===== src/rtl/enemy_pkg.sv =====
// ---------------------------------------------------------------------------
// enemy_pkg
// Shared definitions for the enemy swarm controller and its channels:
//   - mode_e      : Y-motion mode encoding latched by a channel at spawn
//   - ch_state_e  : per-channel FSM state
//   - dir_e       : vertical direction used by the bounce mode
//   - DEF_*       : default screen geometry and timing constants
//   - wrap_spawn_y: folds the random seed into the playfield height
// ---------------------------------------------------------------------------
package enemy_pkg;

  typedef enum logic [1:0] {
    MODE_STRAIGHT = 2'b00,
    MODE_WRAP     = 2'b01,
    MODE_BOUNCE   = 2'b10,
    MODE_RSVD     = 2'b11
  } mode_e;

  typedef enum logic [1:0] {
    ST_IDLE = 2'b00,
    ST_FLY  = 2'b01,
    ST_HIT  = 2'b10
  } ch_state_e;

  typedef enum logic {
    DIR_DOWN = 1'b0,
    DIR_UP   = 1'b1
  } dir_e;

  localparam int unsigned RAND_W        = 10;
  localparam int unsigned DEF_N_ENEMY   = 4;
  localparam int unsigned DEF_W         = 12;
  localparam int unsigned DEF_TICK_DIV  = 1000000;
  localparam int unsigned DEF_X_SPAWN   = 1180;
  localparam int unsigned DEF_X_MIN     = 30;
  localparam int unsigned DEF_Y_MAX     = 700;
  localparam int unsigned DEF_Y_WRAP    = 20;
  localparam int unsigned DEF_DX        = 2;
  localparam int unsigned DEF_DY        = 5;
  localparam int unsigned DEF_HIT_TICKS = 8;

  // Seeds at or above the bottom edge are folded back to just below the
  // top margin so every spawn lands inside the visible band.
  function automatic int unsigned wrap_spawn_y(input logic [RAND_W-1:0] r,
                                               input int unsigned y_max,
                                               input int unsigned y_wrap);
    if (32'(r) < y_max) begin
      return 32'(r);
    end
    return 32'(r) - y_max + y_wrap;
  endfunction

endpackage


===== src/rtl/enemy_channel.sv =====
// ---------------------------------------------------------------------------
// enemy_channel
// One enemy: IDLE -> FLY -> (IDLE | HIT -> IDLE) state machine plus its
// X/Y motion and hit-animation counter.
// Ports:
//   clk, rst        : clock and synchronous active-high reset
//   tick            : movement tick (already suppressed while frozen)
//   spawn           : launch strobe from the arbiter (only honoured in IDLE)
//   spawn_y         : starting Y for a launch
//   spawn_mode      : Y-motion mode latched at launch
//   crash           : hit strobe, only honoured in FLY
//   x, y            : current position
//   active          : channel is flying
//   exploding       : channel is in hit animation
//   idle            : channel can accept a launch
// ---------------------------------------------------------------------------
module enemy_channel
  import enemy_pkg::*;
#(
  parameter int unsigned W         = DEF_W,
  parameter int unsigned X_SPAWN   = DEF_X_SPAWN,
  parameter int unsigned X_MIN     = DEF_X_MIN,
  parameter int unsigned Y_MAX     = DEF_Y_MAX,
  parameter int unsigned Y_WRAP    = DEF_Y_WRAP,
  parameter int unsigned DX        = DEF_DX,
  parameter int unsigned DY        = DEF_DY,
  parameter int unsigned HIT_TICKS = DEF_HIT_TICKS
) (
  input  logic         clk,
  input  logic         rst,
  input  logic         tick,
  input  logic         spawn,
  input  logic [W-1:0] spawn_y,
  input  mode_e        spawn_mode,
  input  logic         crash,
  output logic [W-1:0] x,
  output logic [W-1:0] y,
  output logic         active,
  output logic         exploding,
  output logic         idle
);

  localparam int unsigned HCW = (HIT_TICKS < 2) ? 1 : $clog2(HIT_TICKS);
  localparam logic [HCW-1:0] HIT_LAST = HCW'(HIT_TICKS - 1);

  // Sums and differences are formed one bit wider so the comparisons
  // against the screen edges never see a wrapped value.
  localparam logic [W:0]   X_MIN_E  = (W+1)'(X_MIN);
  localparam logic [W:0]   Y_MAX_E  = (W+1)'(Y_MAX);
  localparam logic [W:0]   DX_E     = (W+1)'(DX);
  localparam logic [W:0]   DY_E     = (W+1)'(DY);
  localparam logic [W:0]   Y_UP_LIM = (W+1)'(Y_WRAP + DY);
  localparam logic [W-1:0] X_HOME   = W'(X_SPAWN);
  localparam logic [W-1:0] Y_HOME   = W'(Y_WRAP);
  localparam logic [W-1:0] Y_BOTTOM = W'(Y_MAX - 1);
  localparam logic [W-1:0] DY_W     = W'(DY);

  ch_state_e      state_q,   state_d;
  dir_e           dir_q,     dir_d;
  mode_e          mode_q,    mode_d;
  logic [W-1:0]   x_q,       x_d;
  logic [W-1:0]   y_q,       y_d;
  logic [HCW-1:0] hit_cnt_q, hit_cnt_d;

  logic [W:0]   x_step;
  logic [W:0]   y_inc;
  logic [W-1:0] y_dec;

  // State register: reset parks the channel at the home position, heading
  // down in straight mode, regardless of anything else happening that cycle.
  always_ff @(posedge clk) begin
    if (rst) begin
      state_q   <= ST_IDLE;
      dir_q     <= DIR_DOWN;
      mode_q    <= MODE_STRAIGHT;
      x_q       <= X_HOME;
      y_q       <= Y_HOME;
      hit_cnt_q <= '0;
    end else begin
      state_q   <= state_d;
      dir_q     <= dir_d;
      mode_q    <= mode_d;
      x_q       <= x_d;
      y_q       <= y_d;
      hit_cnt_q <= hit_cnt_d;
    end
  end

  // Next-state and motion. A crash while flying beats a coincident tick,
  // so the position is frozen exactly where the hit happened. Leaving the
  // screen or finishing the hit animation both return to the home position.
  always_comb begin
    state_d   = state_q;
    dir_d     = dir_q;
    mode_d    = mode_q;
    x_d       = x_q;
    y_d       = y_q;
    hit_cnt_d = hit_cnt_q;
    x_step    = {1'b0, x_q} - DX_E;
    y_inc     = {1'b0, y_q} + DY_E;
    y_dec     = y_q - DY_W;

    case (state_q)
      ST_IDLE: begin
        if (spawn) begin
          state_d = ST_FLY;
          x_d     = X_HOME;
          y_d     = spawn_y;
          mode_d  = spawn_mode;
          dir_d   = DIR_DOWN;
        end
      end

      ST_FLY: begin
        if (crash) begin
          state_d   = ST_HIT;
          hit_cnt_d = '0;
        end else if (tick) begin
          if (x_step <= X_MIN_E) begin
            state_d = ST_IDLE;
            x_d     = X_HOME;
            y_d     = Y_HOME;
            dir_d   = DIR_DOWN;
          end else begin
            x_d = x_step[W-1:0];
            case (mode_q)
              MODE_WRAP: begin
                y_d = (y_inc >= Y_MAX_E) ? Y_HOME : y_inc[W-1:0];
              end
              MODE_BOUNCE: begin
                if (dir_q == DIR_DOWN) begin
                  if (y_inc >= Y_MAX_E) begin
                    y_d   = Y_BOTTOM;
                    dir_d = DIR_UP;
                  end else begin
                    y_d = y_inc[W-1:0];
                  end
                end else begin
                  if ({1'b0, y_q} <= Y_UP_LIM) begin
                    y_d   = Y_HOME;
                    dir_d = DIR_DOWN;
                  end else begin
                    y_d = y_dec;
                  end
                end
              end
              default: begin
                y_d = y_q;
              end
            endcase
          end
        end
      end

      ST_HIT: begin
        if (tick) begin
          if (hit_cnt_q == HIT_LAST) begin
            state_d   = ST_IDLE;
            x_d       = X_HOME;
            y_d       = Y_HOME;
            dir_d     = DIR_DOWN;
            hit_cnt_d = '0;
          end else begin
            hit_cnt_d = hit_cnt_q + 1'b1;
          end
        end
      end

      default: begin
        state_d = ST_IDLE;
      end
    endcase
  end

  // Outputs are pure decodes of the registered state.
  always_comb begin
    x         = x_q;
    y         = y_q;
    active    = (state_q == ST_FLY);
    exploding = (state_q == ST_HIT);
    idle      = (state_q == ST_IDLE);
  end

endmodule


===== src/rtl/enemy_swarm_ctrl.sv =====
// ---------------------------------------------------------------------------
// enemy_swarm_ctrl
// Movement tick divider, lowest-index spawn arbiter and N_ENEMY independent
// enemy channels.
// Ports:
//   clk, rst   : sole clock and synchronous active-high reset
//   freeze     : global pause; holds the tick divider (and thus all motion)
//   spawn_en   : allows a launch on the next tick
//   mode       : Y-motion mode given to the next launched enemy
//   randint    : random Y seed for launches
//   crash      : per-channel hit strobes
//   enemy_x/y  : packed positions, channel i at [i*W +: W]
//   active     : per-channel flying flag
//   exploding  : per-channel hit-animation flag
//   tick       : one-cycle movement tick pulse
// ---------------------------------------------------------------------------
module enemy_swarm_ctrl
  import enemy_pkg::*;
#(
  parameter int unsigned N_ENEMY   = DEF_N_ENEMY,
  parameter int unsigned W         = DEF_W,
  parameter int unsigned TICK_DIV  = DEF_TICK_DIV,
  parameter int unsigned X_SPAWN   = DEF_X_SPAWN,
  parameter int unsigned X_MIN     = DEF_X_MIN,
  parameter int unsigned Y_MAX     = DEF_Y_MAX,
  parameter int unsigned Y_WRAP    = DEF_Y_WRAP,
  parameter int unsigned DX        = DEF_DX,
  parameter int unsigned DY        = DEF_DY,
  parameter int unsigned HIT_TICKS = DEF_HIT_TICKS
) (
  input  logic                 clk,
  input  logic                 rst,
  input  logic                 freeze,
  input  logic                 spawn_en,
  input  logic [1:0]           mode,
  input  logic [RAND_W-1:0]    randint,
  input  logic [N_ENEMY-1:0]   crash,
  output logic [N_ENEMY*W-1:0] enemy_x,
  output logic [N_ENEMY*W-1:0] enemy_y,
  output logic [N_ENEMY-1:0]   active,
  output logic [N_ENEMY-1:0]   exploding,
  output logic                 tick
);

  localparam int unsigned CW = $clog2(TICK_DIV);
  localparam logic [CW-1:0] CNT_LAST = CW'(TICK_DIV - 1);

  logic [CW-1:0]      cnt_q, cnt_d;
  logic [N_ENEMY-1:0] idle;
  logic [N_ENEMY-1:0] spawn_vec;
  logic               spawn_taken;
  logic [W-1:0]       spawn_y;

  // Tick divider register.
  always_ff @(posedge clk) begin
    if (rst) begin
      cnt_q <= '0;
    end else begin
      cnt_q <= cnt_d;
    end
  end

  // The divider simply stops while frozen; tick is masked too so nothing
  // moves and no hit animation advances during a pause.
  always_comb begin
    cnt_d = cnt_q;
    if (!freeze) begin
      cnt_d = (cnt_q == CNT_LAST) ? '0 : cnt_q + 1'b1;
    end
    tick = !freeze && (cnt_q == CNT_LAST);
  end

  // Spawn arbiter: on a tick, hand the launch to the lowest-numbered channel
  // that is idle in its registered state. A channel that drops back to idle
  // on this same tick is still FLY/HIT here, so it waits one more tick.
  always_comb begin
    spawn_vec   = '0;
    spawn_taken = 1'b0;
    if (tick && spawn_en) begin
      for (int i = 0; i < int'(N_ENEMY); i++) begin
        if (idle[i] && !spawn_taken) begin
          spawn_vec[i] = 1'b1;
          spawn_taken  = 1'b1;
        end
      end
    end
  end

  assign spawn_y = W'(wrap_spawn_y(randint, Y_MAX, Y_WRAP));

  for (genvar g = 0; g < int'(N_ENEMY); g++) begin : g_ch
    enemy_channel #(
      .W         (W),
      .X_SPAWN   (X_SPAWN),
      .X_MIN     (X_MIN),
      .Y_MAX     (Y_MAX),
      .Y_WRAP    (Y_WRAP),
      .DX        (DX),
      .DY        (DY),
      .HIT_TICKS (HIT_TICKS)
    ) u_ch (
      .clk        (clk),
      .rst        (rst),
      .tick       (tick),
      .spawn      (spawn_vec[g]),
      .spawn_y    (spawn_y),
      .spawn_mode (mode_e'(mode)),
      .crash      (crash[g]),
      .x          (enemy_x[g*W +: W]),
      .y          (enemy_y[g*W +: W]),
      .active     (active[g]),
      .exploding  (exploding[g]),
      .idle       (idle[g])
    );
  end

endmodule


===== config.mk =====
export PLATFORM = asap7
export DESIGN_NAME = enemy_swarm_ctrl
export DESIGN_NICKNAME = d
export VERILOG_FILES = /design/src/rtl/enemy_pkg.sv /design/src/rtl/enemy_channel.sv /design/src/rtl/enemy_swarm_ctrl.sv
export SDC_FILE = /design/constraint.sdc
export NUM_CORES = 1
export LEC_CHECK = 0
export ABC_AREA = 1
export BUFFER_PORTS_ARGS = -buffer_cell BUFx2_ASAP7_75t_R
export CORE_ASPECT_RATIO = 1.4
export CORE_MARGIN = 1
export CORE_UTILIZATION = 55
export CORNER = BC
export DETAILED_ROUTE_END_ITERATION = 10
export HOLD_SLACK_MARGIN = 10.0
export PLACE_DENSITY = 0.79
export SKIP_CTS_REPAIR_TIMING = 1
export SYNTH_ARGS = -nofsm -noshare
export SYNTH_HDL_FRONTEND = slang
export SYNTH_SLANG_ARGS = --single-unit

===== constraint.sdc =====
# times in ps, capacitances in fF
create_clock -name clk -period 270 [get_ports clk]
set_input_delay 54 -clock clk [delete_from_list [all_inputs] [get_ports clk]]
set_output_delay 54 -clock clk [all_outputs]
set_load 1 [all_outputs]

After elaboration in Yosys (flattened, before gate mapping)
Index checks and enable logic that the tools add are counted.

Bits in writable memories: 0. Bits in latches: 0. Word-level logic and storage cells: 341. Output and inout port bits: 105. Flip-flop bits (word level): 148. Memories: 0. Memory bits (read-only): 0.

Mux-type cells: 178. Bitwise logic cells: 0. Multipliers: 0. Div/mod/pow operators: 0. Add/sub/neg operators: 19. $lt $le $gt $ge: 13. Reduce and logical (&&, ||, !) cells: 45. Shift-type cells: 0. Equality and inequality tests: 61.

Operators by type and width (number): 12-bit two-way mux (65); 12-bit one-hot mux with 3 select lines (8); 12-bit one-hot mux with 2 select lines (4); 7-bit AND reduction (8); 12-bit by 3-bit adder with 13-bit output (second input constant) (4); 13-bit by 10-bit >= comparator with 1-bit output (second input constant) (4); 13-bit by 5-bit less-or-equal comparator with 1-bit output (second input constant) (4); 12-bit by 2-bit subtractor with 13-bit output (second input constant) (4); 1-bit two-way mux (50); 12-bit by 5-bit less-or-equal comparator with 1-bit output (second input constant) (4); 2-bit two-way mux (24); 2-bit != test (second input constant) (24); 12-bit by 3-bit subtractor with 12-bit output (second input constant) (4); 3-bit two-way mux (12); 3-bit != test (second input constant) (12); 2-bit one-hot mux with 3 select lines (4); 3-bit one-hot mux with 2 select lines (4); 6-bit AND reduction (4); 20-bit by 1-bit adder with 20-bit output (second input constant) (1); 20-bit == test (second input constant) (1); 20-bit two-way mux (1); 5-bit AND reduction (4); 2-bit by 1-bit == test with 1-bit output (second input constant) (8); 2-bit == test (second input constant) (8); other kinds (16) (50).

Logic depth before layout (Yosys ltp)
Gate-level depths: netlist of the first run.

Word-level depth: 18. Mapped depth: 16.

Modules after synthesis
A second synthesis of the first run with hierarchy kept.

Cells, all modules: 1661. Area total of the unflattened synthesis: 188.169 µm².

By module, submodules not included: enemy_channel (g_ch[1].u_ch ...) (times used 3, cells each 369, area an instance 41.845 µm²); enemy_channel (g_ch[0].u_ch) (times used 1, cells each 354, area an instance 40.110 µm²); enemy_swarm_ctrl (times used 1, cells each 200, area an instance 22.526 µm²).

Worst setup path after synthesis of the first run
Ideal clock, no wire load.

Kind: input to register. From: in freeze. To: reg g_ch[0].u_ch.x_q[6]. Buffers on the path: 2. Stages on the path: 13. Data required time: 255.0 ps. Library setup time: 15.0 ps. Arrival: 261.6 ps. Setup slack: -6.6 ps. Path through: BUFx3 NOR2x1 NAND3x2 INVx2 NAND2x2 AO21x1 AOI21x1 NAND2x2 INVx4 BUFx6f AO21x2 NOR2x1 AND2x2.

Cells in the longest elaborated chain, start to end: 6. Elaborated cells on any way between the ends: 8. Those cells by class: 3 x eq/ne; 1 x mux; 4 x reduce/logical.

Ends and longest elaborated chain: from (decl) (RTL line enemy_swarm_ctrl.sv:33) `input logic freeze,`; 1-bit logical NOT (*) (RTL line enemy_swarm_ctrl.sv:70) `tick = !freeze && (cnt_q == CNT_LAST);`; 1-bit logical AND (*) (RTL line enemy_swarm_ctrl.sv:70); 1-bit logical AND (RTL line enemy_swarm_ctrl.sv:79) `if (tick && spawn_en) begin`; 4-bit two-way mux (RTL line enemy_swarm_ctrl.sv:79); 2-bit != test (no source line); 6-bit AND reduction (no source line) (*); to (signal assigned) (RTL line enemy_channel.sv:76) `x_q <= X_HOME;`; to (signal assigned) (RTL line enemy_channel.sv:83) `x_q <= x_d;`; to (decl) (RTL line enemy_channel.sv:61) `logic [W-1:0] x_q, x_d;`.

Every way passes the cells marked *; elsewhere a longest branch is shown, timed or not. A chain may end at the register's enable or synchronous reset.

Final worst setup path of the first run
From: reg cnt_q[12]. To: out tick.

Cells in the longest elaborated chain, start to end: 2.

Ends and longest elaborated chain: from (decl) (RTL line enemy_swarm_ctrl.sv:48) `logic [CW-1:0] cnt_q, cnt_d;`; from (signal assigned) (RTL line enemy_swarm_ctrl.sv:59) `cnt_q <= cnt_d;`; 20-bit == test (RTL line enemy_swarm_ctrl.sv:70); 1-bit logical AND (RTL line enemy_swarm_ctrl.sv:70); to (decl) (RTL line enemy_swarm_ctrl.sv:42) `output logic tick`.

Every way passes these cells.

==> results of run 1 <==
## per-layer routing
layer  GRT usage [%]  wire, um  vias to the layer above
M1                 -         -                     5644
M2              23.8      1350                     7589
M3              27.2      2230                      760
M4              2.60       354                      116
M5              3.20       115                        0
M6                 0         0                        0
M7                 0         0                        -
## cells in the final DEF (no fill, tap or decap), types with 15 or more instances in the layout
master and instances:
DFFHQNx1 144, BUFx2 123, NAND2x1 230, NAND2x2 23, OAI21x1 134, NOR2x1 189
NOR3x1 16, AO21x1 87, OA211x2 21, XOR2x2 47, BUFx10 16, BUFx3 130
INVx2 24, NOR2x2 16, OA21x2 58, NAND3x1 23, AOI21x1 125, AND2x2 63
INVx1 220, BUFx6f 15, AND3x1 62
## state kept, by name, indices dropped and copies added (netlist names)
name and count:
g_ch.u_ch.y 48, cnt_q 20, g_ch.u_ch.dir_q 4, g_ch.u_ch.hit_cnt_q 12, g_ch.u_ch.mode_q 8, g_ch.u_ch.state_q 8, g_ch.u_ch.x 44
## worst max-delay path, cell delays in order, from the launching register on
cell and delay [ps]:
DFFHQNx1 44, INVx2 9, OR3x1 18, NOR2x1 15, NAND2x2 18, NOR2x2 13, BUFx3 17, BUFx3 13
## where the power goes
group | internal [mW] | switching, mW | leakage (nW)
clock network | 0.579 | 0.358 | 5.70
registers | 0.914 | 0.0591 | 22.6
logic | 0.551 | 0.791 | 123
## cells by family after synthesis
family | Yosys count
AOI/OAI and AO/OA | 439
xor gates and xnor gates | 51
buffers and inverters | 300
DFF | 144
other | 1
and+or+nand+nor | 673
## per-stage QoR
stage | util, % | hold slack, ps
final | 65.1 | 17.3
after global routing | 65.1 | 15.7
after CTS | 63.4 | 6.71
after detailed placement | 61.5 | 36.6
after global placement | 61.5 | 36.0
after floorplan | - | 35.1
## worst min path at each step
stage                                     endpoint
3_5_place_dp                 cnt_q[3]$_SDFFE_PP0N_
6_report            g_ch[1].u_ch.y[1]$_SDFFE_PP0P_
5_1_grt             g_ch[1].u_ch.y[1]$_SDFFE_PP0P_
4_1_cts        g_ch[2].u_ch.mode_q[1]$_SDFFE_PP0P_
3_3_place_gp                 cnt_q[3]$_SDFFE_PP0N_
2_1_floorplan                cnt_q[3]$_SDFFE_PP0N_
## area by class of cell
class / instances / share of cell area, %
Timing Repair Buffer: 268 / 10.8
Multi-Input combinational cell: 1163 / 58.5
Inverter: 247 / 5.40
Clock buffer: 24 / 2.56
Clock inverter: 7 / 0.328
Sequential cell: 144 / 20.1
Tap cell: 156 / 2.18
Tie cell: 4 / 0.0838
==> results.ini, run 1 <==
[cells_and_area]
stdcell_area_um2 = 209
nFillCells = 1737
regArea_um2 = 42.0
insertedDiodeCount = 0
final_layout_size_suffix_gt1_share_pct = 31.0
layout.nets = 1865
final_cells = 2013
multi_input_area_um2 = 122
syn_to_final_growth_pct = 16.3

[die]
fp.dieW_um = 17.3
initial_core_util_pct = 56.0
rows = 78
dieHeight_um = 23.4
ios = 125
dieArea_um2 = 404
design.core.area_um2 = 321

[clock_tree]
clockBufferDepth = 2
clk_latency_ps = 64
cts.htree.levels = 4
cts.reportedPaths.clkPinSlew_ps = 13
numCtsBuffers = 17
cts_tree = done
cts-root-buf = BUFx4
cts.sinks = 144

[hold_path]
whs_path_depth = 3
min-delay-start = randint[1]
min-delay-path-class = input pin to register

[placement]
place_congestion = 0.593
dpl_cell_area_um2 = 197
hpwl_mm = 3.18
dp.cells = 1932
dp_slack_ps = -0.443
port_buffers = 120

[power_and_ir_drop]
p_per_area_nw_per_um2 = 15600
peakVddDrop_mv = 6.81
p_leak_nw = 152
total_power_mw = 3.25

[sta]
setup_viol = 0
drv_slew = 0
max_freq_ghz = 3.75
finalSetupTns_ps = 0
rsz0062_at_grt = true
slew_headroom_pct = 67.3
fin_skew_ps = 3.97
fin_crit_sh_pct = 98.7
hold_violations = 0
timing.final.ws_setup_ps = 3.47
min_period_ps = 267
worst_pin_slew_ps = 105

[setup_path]
start_kind = register
crit_start = cnt_q[12]$_SDFFE_PP0N_
r2r-end = g_ch[3].u_ch.y[10]$_SDFFE_PP0P_
crit_end = tick
rr_startpoint = g_ch[3].u_ch.x[4]$_SDFFE_PP1P_
arrival_ps = 213
r2r_slack_ps = 4
path_class = register to primary output
crit_fanout = 3
reg2reg_depth = 13
crit_path_end_kind = primary output
cp.required_ps = 216

[synth]
synth_comb_area_leader = simple AND/OR/NAND/NOR gates
synthDistinctLibCells = 43
synth-adder-area-share_pct = 0
dominantRegCellSynth = DFFHQNx1
synth_warnings = 1
synth_async_sr_flop_share_pct = 0
synth.most_common_cell = NAND2x1
synthSimpleGateAreaFrac_pct = 36.2
netlist.top_cell.by_area = DFFHQNx1
syn-cell-area_um2 = 180
synth_area_per_cell_um2 = 0.112
yosys-top-cells-area = DFFHQNx1 (23%), NAND2x1 (11%), NOR2x1 (9.4%), OAI21x1 (8.7%), AOI21x1 (8.1%)
seq_area_frac_synth_pct = 23.4
yosysTopAreaCellShare_pct = 23.4
synth_commonest_cells = NAND2x1 (235), INVx1 (223), NOR2x1 (193)
ys_seq_elements = 144
synth-xor-area-share_pct = 4.57
synthesis.instances = 1608
synth-compound-area-share_pct = 26.9

[drt]
vias_per_cell = 7.01
vias = 14100
drc = 0
antenna_left = 0
drt-initial-drc-count = 177
routedWlPerCell_um = 2.01
drt-total-wl_mm = 4.05
firstDrtPassIters = 4

[global_route]
grt_pass1_wl_mm = 6.32
grt_max_degree = 31
first_global_vias = 13200
gr-total-overflow = 0
grt_use_total_pct = 11.8

[status]
outcome = finished clean

[flow_run]
max_cap_viol_count = 0

Note: power is estimated with default switching activity, not from simulation.
==> inputs of run 2 (changes only) <==
- ABC_AREA: 1 -> unset
- PLACE_DENSITY: 0.79 -> 0.8
==> run 2 against run 1 <==
Compared with the run above: the flow now finishes with violations (setup timing); combinational power decreased by 92%; synthesized area decreased by 11%; critical path depth increased by 3; non-clock buffer count decreased by 17; critical path type is now register to register; largest cell class unchanged.
==> results.ini, run 2 <==
[status]
outcome = complete, but fails checks
violations = setup timing

[synth]
synth.most_common_cell = INVx1
yosysTopAreaCellShare_pct = 26.3  ; +2.9 points
synthDistinctLibCells = 39  ; -9.3%
synthesis.instances = 1378  ; -14%
netlist.top_cell.by_area = DFFHQNx1
synth_area_per_cell_um2 = 0.116  ; +3.7%
syn-cell-area_um2 = 160  ; -11%
ys_seq_elements = 144  ; unchanged
dominantRegCellSynth = DFFHQNx1
synth_warnings = 1  ; unchanged
seq_area_frac_synth_pct = 26.3  ; +2.9 points
synth_async_sr_flop_share_pct = 0  ; unchanged
synth_commonest_cells = INVx1 (161), DFFHQNx1 (144), AO21x1 (118)
yosys-top-cells-area = DFFHQNx1 (26%), AO21x1 (6.5%), XNOR2x2 (6.4%), OA21x2 (5.6%), NAND2x1 (5.4%)

[cells_and_area]
final_common_cell = INVx1
layout.nets = 1580  ; -15%
stdcell_area_um2 = 185  ; -12%
insertedDiodeCount = 0  ; unchanged
final_layout_size_suffix_gt1_share_pct = 40.5  ; +9.5 points
final_cells = 1720  ; -15%
syn_to_final_growth_pct = 15.8
final_cell_mix = INVx1 (160), DFFHQNx1 (144), BUFx2 (123)
largest_reg_flops = 48  ; unchanged

[global_route]
grt_max_degree = 49  ; +58%
gr-total-overflow = 0  ; unchanged
first_global_vias = 12400  ; -6.6%
grt_use_total_pct = 12.9  ; +1.0 points
grt_pass1_wl_mm = 6.02  ; -4.8%

[sta]
slew_headroom_pct = 67.2  ; -0.12 points
setup_viol = 34  ; +34
fin_crit_sh_pct = 107  ; +7.9 points
worst_pin_slew_ps = 105  ; +0.388 ps
hold_violations = 0  ; unchanged
max_freq_ghz = 3.48  ; -7.4%
min_period_ps = 288  ; +21.2 ps
rsz0062_at_grt = true
timing.final.ws_setup_ps = -17.7  ; -21.2 ps
drv_slew = 0  ; unchanged
fin_skew_ps = 4.61  ; +0.639 ps

[drt]
drc = 0  ; unchanged
m4WireLength_um = 423  ; +19%
firstDrtPassIters = 4  ; unchanged
vias = 13600  ; -3.5%
wl_m3_mm = 2.17  ; -2.5%
antenna_left = 0  ; unchanged
vias_per_cell = 7.92  ; +13%
drt-initial-drc-count = 310  ; +75%
drt-total-wl_mm = 3.96  ; -2.1%
routedWlPerCell_um = 2.30  ; +15%
wl_m2_mm = 1.25  ; -7.1%

[die]
initial_core_util_pct = 55.6  ; -0.39 points
ios = 125  ; unchanged
fp.dieW_um = 16.4  ; -5.1%
dieArea_um2 = 363  ; -10%
dieHeight_um = 22.2  ; -5.2%
design.core.area_um2 = 287  ; -11%
rows = 74  ; -5.1%

[clock_tree]
cts.htree.levels = 4  ; unchanged
cts.reportedPaths.clkPinSlew_ps = 13  ; about the same
clk_latency_ps = 64  ; about the same
clockBufferDepth = 2  ; unchanged
cts.sinks = 144  ; unchanged
cts-root-buf = BUFx4
cts_tree = done
numCtsBuffers = 17  ; unchanged

[setup_path]
crit_start = cnt_q[17]$_SDFFE_PP0N_
rr_startpoint = cnt_q[17]$_SDFFE_PP0N_
crit_path_end_kind = register
cp.required_ps = 319  ; +103 ps
crit_fanout = 13  ; +10
path_class = register to register
arrival_ps = 337  ; +124 ps
start_kind = register

[placement]
place_congestion = 0.629  ; +6.0%
port_buffers = 120  ; unchanged
dpl_cell_area_um2 = 176  ; -11%
hpwl_mm = 2.96  ; -6.9%
dp.cells = 1670  ; -14%

[hold_path]
min-delay-start = crash[1]
min-delay-path-class = input pin to register

[power_and_ir_drop]
p_per_area_nw_per_um2 = 9910  ; -36%
peakVddDrop_mv = 5.01  ; -26%
p_leak_nw = 142  ; -6.5%

[flow_run]
max_cap_viol_count = 0  ; unchanged

## run 2: cell types whose count changed after synthesis, moves of 45 or more
cell,delta
INVx1,-62
OAI21x1,-96
NAND2x1,-136
XNOR2x2,+62
BUFx2,+49
NOR2x1,-154
OR3x1,+58
AOI21x1,-89
OA211x2,+45
## run 2: worst max-delay path: stages, from the launching register on
cell	delay [ps]
DFFHQNx1	39
OR3x2	30
OR5x1	31
OR4x2	34
BUFx3	19
OA21x2	20
BUFx3	14
OR3x1	21
BUFx6f	17
OR5x1	35
AOI21x1	10
## run 2: logic make-up after synthesis
logic type | count (synthesis) | share of synthesized area, %
AOI/OAI and AO/OA | 415 | 28.8
other | 1 | 0.0274
buffers and inverters | 254 | 8.77
DFF | 144 | 26.3
and+or+nand+nor | 492 | 28.8
xor gates and xnor gates | 72 | 7.24
## run 2: metrics by stage
step	setup slack (ps)	power, mW	setup TNS [ps]	util, %	hold slack (ps)
6_report	-17.7	1.83	-254	64.4	16.7
5_1_grt	-22.9	1.86	-450	64.4	13.0
4_1_cts	-70.8	1.83	-366	63.5	6.89
3_5_place_dp	-35.7	0.937	-2054	61.4	46.1
3_3_place_gp	-34.6	0.936	-1903	61.4	45.8
2_1_floorplan	-21.3	0.910	-409	-	44.0
## run 2: final timing paths
path | end | slack [ps] | cells after the start
worst max-delay path | g_ch[3].u_ch.x[5]$_SDFFE_PP0P_ | -18 | 10
worst min-delay path | g_ch[1].u_ch.hit_cnt_q[1]$_SDFFE_PP0P_ | 17 | 3
worst max register to register | g_ch[3].u_ch.x[5]$_SDFFE_PP0P_ | -18 | 10
worst min register to register | g_ch[3].u_ch.y[11]$_SDFFE_PP0P_ | 46 | 2
## run 2: final cells by class
type / count / area (um^2)
well taps: 148 / 4.32
multi-input cells: 980 / 104
tie cells: 4 / 0.175
clock inverters: 5 / 0.394
clock buffers: 26 / 5.48
repair buffers: 251 / 21.0
fillers: 1569 / 102
inverters: 162 / 7.17
flip-flops and latches: 144 / 42.0
## run 2: power by group
part           internal, mW  switching (mW)  total, mW
sequential            0.808         0.00248      0.810
clock                 0.580           0.338      0.918
combinational        0.0406          0.0619      0.103
## run 2: per-layer routing
layer	global-route usage, %	part of all wire (%)
M2	26.1	32
M3	29.6	55
M4	2.93	11
M5	3.18	2.8
M6	0	0
M7	0	0
==> inputs of run 3 (changes only) <==
- BUFFER_PORTS_ARGS: -buffer_cell BUFx2_ASAP7_75t_R -> unset
- DONT_BUFFER_PORTS: unset -> 1
- PLACE_DENSITY: 0.8 -> 0.76
- clock period: 270 -> 230 ps (I/O delays scaled with it)
==> run 3 against run 2 <==
Compared with the run above: the flow still finishes with violations (setup timing); routed wire length rose by 3.2%; clock skew decreased by 0.57 ps; total power up 18%.
==> results.ini, run 3 (synthesized netlist as in run 2, its figures left out) <==
[clock_tree]
numCtsBuffers = 17  ; unchanged
cts.sinks = 144  ; unchanged
cts.reportedPaths.clkPinSlew_ps = 12  ; about the same
cts-root-buf = BUFx4
cts_tree = done
clockBufferDepth = 2  ; unchanged
clk_latency_ps = 64  ; about the same
cts.htree.levels = 4  ; unchanged

[setup_path]
start_kind = register
timing.critical_path.buf_inv = 3  ; unchanged
crit_path_cell_trace = OR3x1, OR5x1, OR4x2, BUFx6f, INVx4, BUFx6f
crit_fanout = 7  ; -6
critPathTopFamily = simple AND/OR/NAND/NOR gates
path_class = register to primary output
critPathSlowestCell = DFFHQNx2
crit_top_cell = BUFx6f
critical_path_depth = 6  ; -4
cpPeakStageDelay_ps = 42  ; +4 ps
arrival_ps = 237  ; -100 ps
cp.required_ps = 184  ; -135 ps
crit_path_end_kind = primary output
reg2reg_depth = 9  ; -1

[sta]
finalSetupTns_ps = -3022  ; -2768 ps
fin_skew_ps = 4.04  ; -0.572 ps
min_period_ps = 283
setup_viol = 110  ; +220%
worst_pin_slew_ps = 212  ; +107 ps
hold_violations = 0  ; unchanged
drv_slew = 0  ; unchanged
slew_headroom_pct = 33.7  ; -33 points
max_freq_ghz = 3.53
fin_crit_sh_pct = 123
rsz0062_at_grt = true
timing.final.ws_setup_ps = -53.0  ; -35.3 ps

[cells_and_area]
final_layout_size_suffix_gt1_share_pct = 43.3  ; +2.8 points
layout.nets = 1620  ; +2.5%
final_cell_mix = BUFx3 (245), INVx1 (158), DFFHQNx1 (139)
final_common_cell = BUFx3
multi_input_area_um2 = 105  ; +1.1%
regArea_um2 = 42.1  ; +0.17%
insertedDiodeCount = 0  ; unchanged
syn_to_final_growth_pct = 20.0
largest_reg_flops = 48  ; unchanged
stdcell_area_um2 = 192  ; +3.7%
nFillCells = 1550  ; -1.2%

[die]
design.core.area_um2 = 287  ; unchanged
fp.dieW_um = 16.4  ; unchanged
rows = 74  ; unchanged
dieHeight_um = 22.2  ; unchanged
ios = 125  ; unchanged
initial_core_util_pct = 55.6  ; unchanged
dieArea_um2 = 363  ; unchanged

[placement]
hpwl_mm = 3.10  ; +4.7%
place_congestion = 0.593  ; -5.7%
dpl_cell_area_um2 = 180  ; +2.1%
dp_slack_ps = -56.1  ; -20.4 ps
port_buffers = 0  ; -100%

[hold_path]
whs_path_depth = 4  ; +1
min-delay-path-class = input pin to register

[power_and_ir_drop]
peakVddDrop_mv = 5.95  ; +19%
total_power_mw = 2.16  ; +18%
p_leak_nw = 155  ; +9.5%
p_per_area_nw_per_um2 = 11300  ; +14%

[drt]
drt-total-wl_mm = 4.09  ; +3.2%
vias = 13800  ; +1.2%
drt-initial-drc-count = 314  ; +1.3%
drc = 0  ; unchanged
antenna_left = 0  ; unchanged
routedWlPerCell_um = 2.32  ; +0.75%
firstDrtPassIters = 5  ; +1
vias_per_cell = 7.82  ; -1.2%

[flow_run]
max_cap_viol_count = 0  ; unchanged

[status]
outcome = complete, but fails checks
violations = setup timing

[global_route]
first_global_vias = 12500  ; +1.2%
grt_pass1_wl_mm = 6.15  ; +2.2%
grt_use_total_pct = 13.3  ; +0.42 points
grt_max_degree = 50  ; +2.0%
gr-total-overflow = 0  ; unchanged

==> run 3: cell type report <==
cell class,instances,area share (%)
Tie cell,4,0.0914
Inverter,162,3.75
Clock inverter,3,0.145
Timing Repair Buffer,289,13.8
Clock buffer,29,3.00
Sequential cell,144,22.0
Multi-Input combinational cell,982,55.0
Tap cell,148,2.25
==> run 3: metal layers <==
layer | track usage (%) | vias up | routed length [um]
M6 | 0 | 0 | 0
M5 | 4.11 | 0 | 154
M7 | 0 | - | 0
M4 | 4.41 | 132 | 455
M1 | - | 5305 | -
M3 | 30.5 | 864 | 2230
M2 | 24.9 | 7477 | 1240
==> run 3: stage by stage <==
stage               hold slack (ps)  instances  utilization, %
detailed placement             47.3       1686            62.7
finish                         13.5       1761            66.7
global route                   11.5       1761            66.7
CTS                           -19.9       1718            64.8
floorplan                      44.0       1381               -
global placement               47.3       1686            62.7
==> run 3: worst reg2reg max path: stages (launching register included) <==
cell and delay [ps]:
DFFHQNx2 42, OR3x1 29, OR5x1 31, OR4x2 34, BUFx3 19, OA31x2 22, OR3x1 26, BUFx6f 18
OR5x1 36, AOI21x1 10
==> run 3: path summary, 6_finish.rpt <==
kind                                                              from                                      to  slack, ps
worst min-delay path                                            freeze                   cnt_q[1]$_SDFFE_PP0N_         13
worst max-delay path                            cnt_q[16]$_SDFFE_PP0N_                                    tick        -53
worst min register to register  g_ch[0].u_ch.hit_cnt_q[2]$_SDFFE_PP0P_  g_ch[0].u_ch.hit_cnt_q[2]$_SDFFE_PP0P_         49
worst max register to register                  cnt_q[16]$_SDFFE_PP0N_         g_ch[3].u_ch.x[11]$_SDFFE_PP0P_        -51
==> run 3: where the power goes <==
part / internal, mW / switching [mW] / total, mW
combinational: 0.0489 / 0.0699 / 0.119
clock: 0.699 / 0.394 / 1.09
sequential: 0.949 / 0.00294 / 0.952
total: 1.70 / 0.467 / 2.16
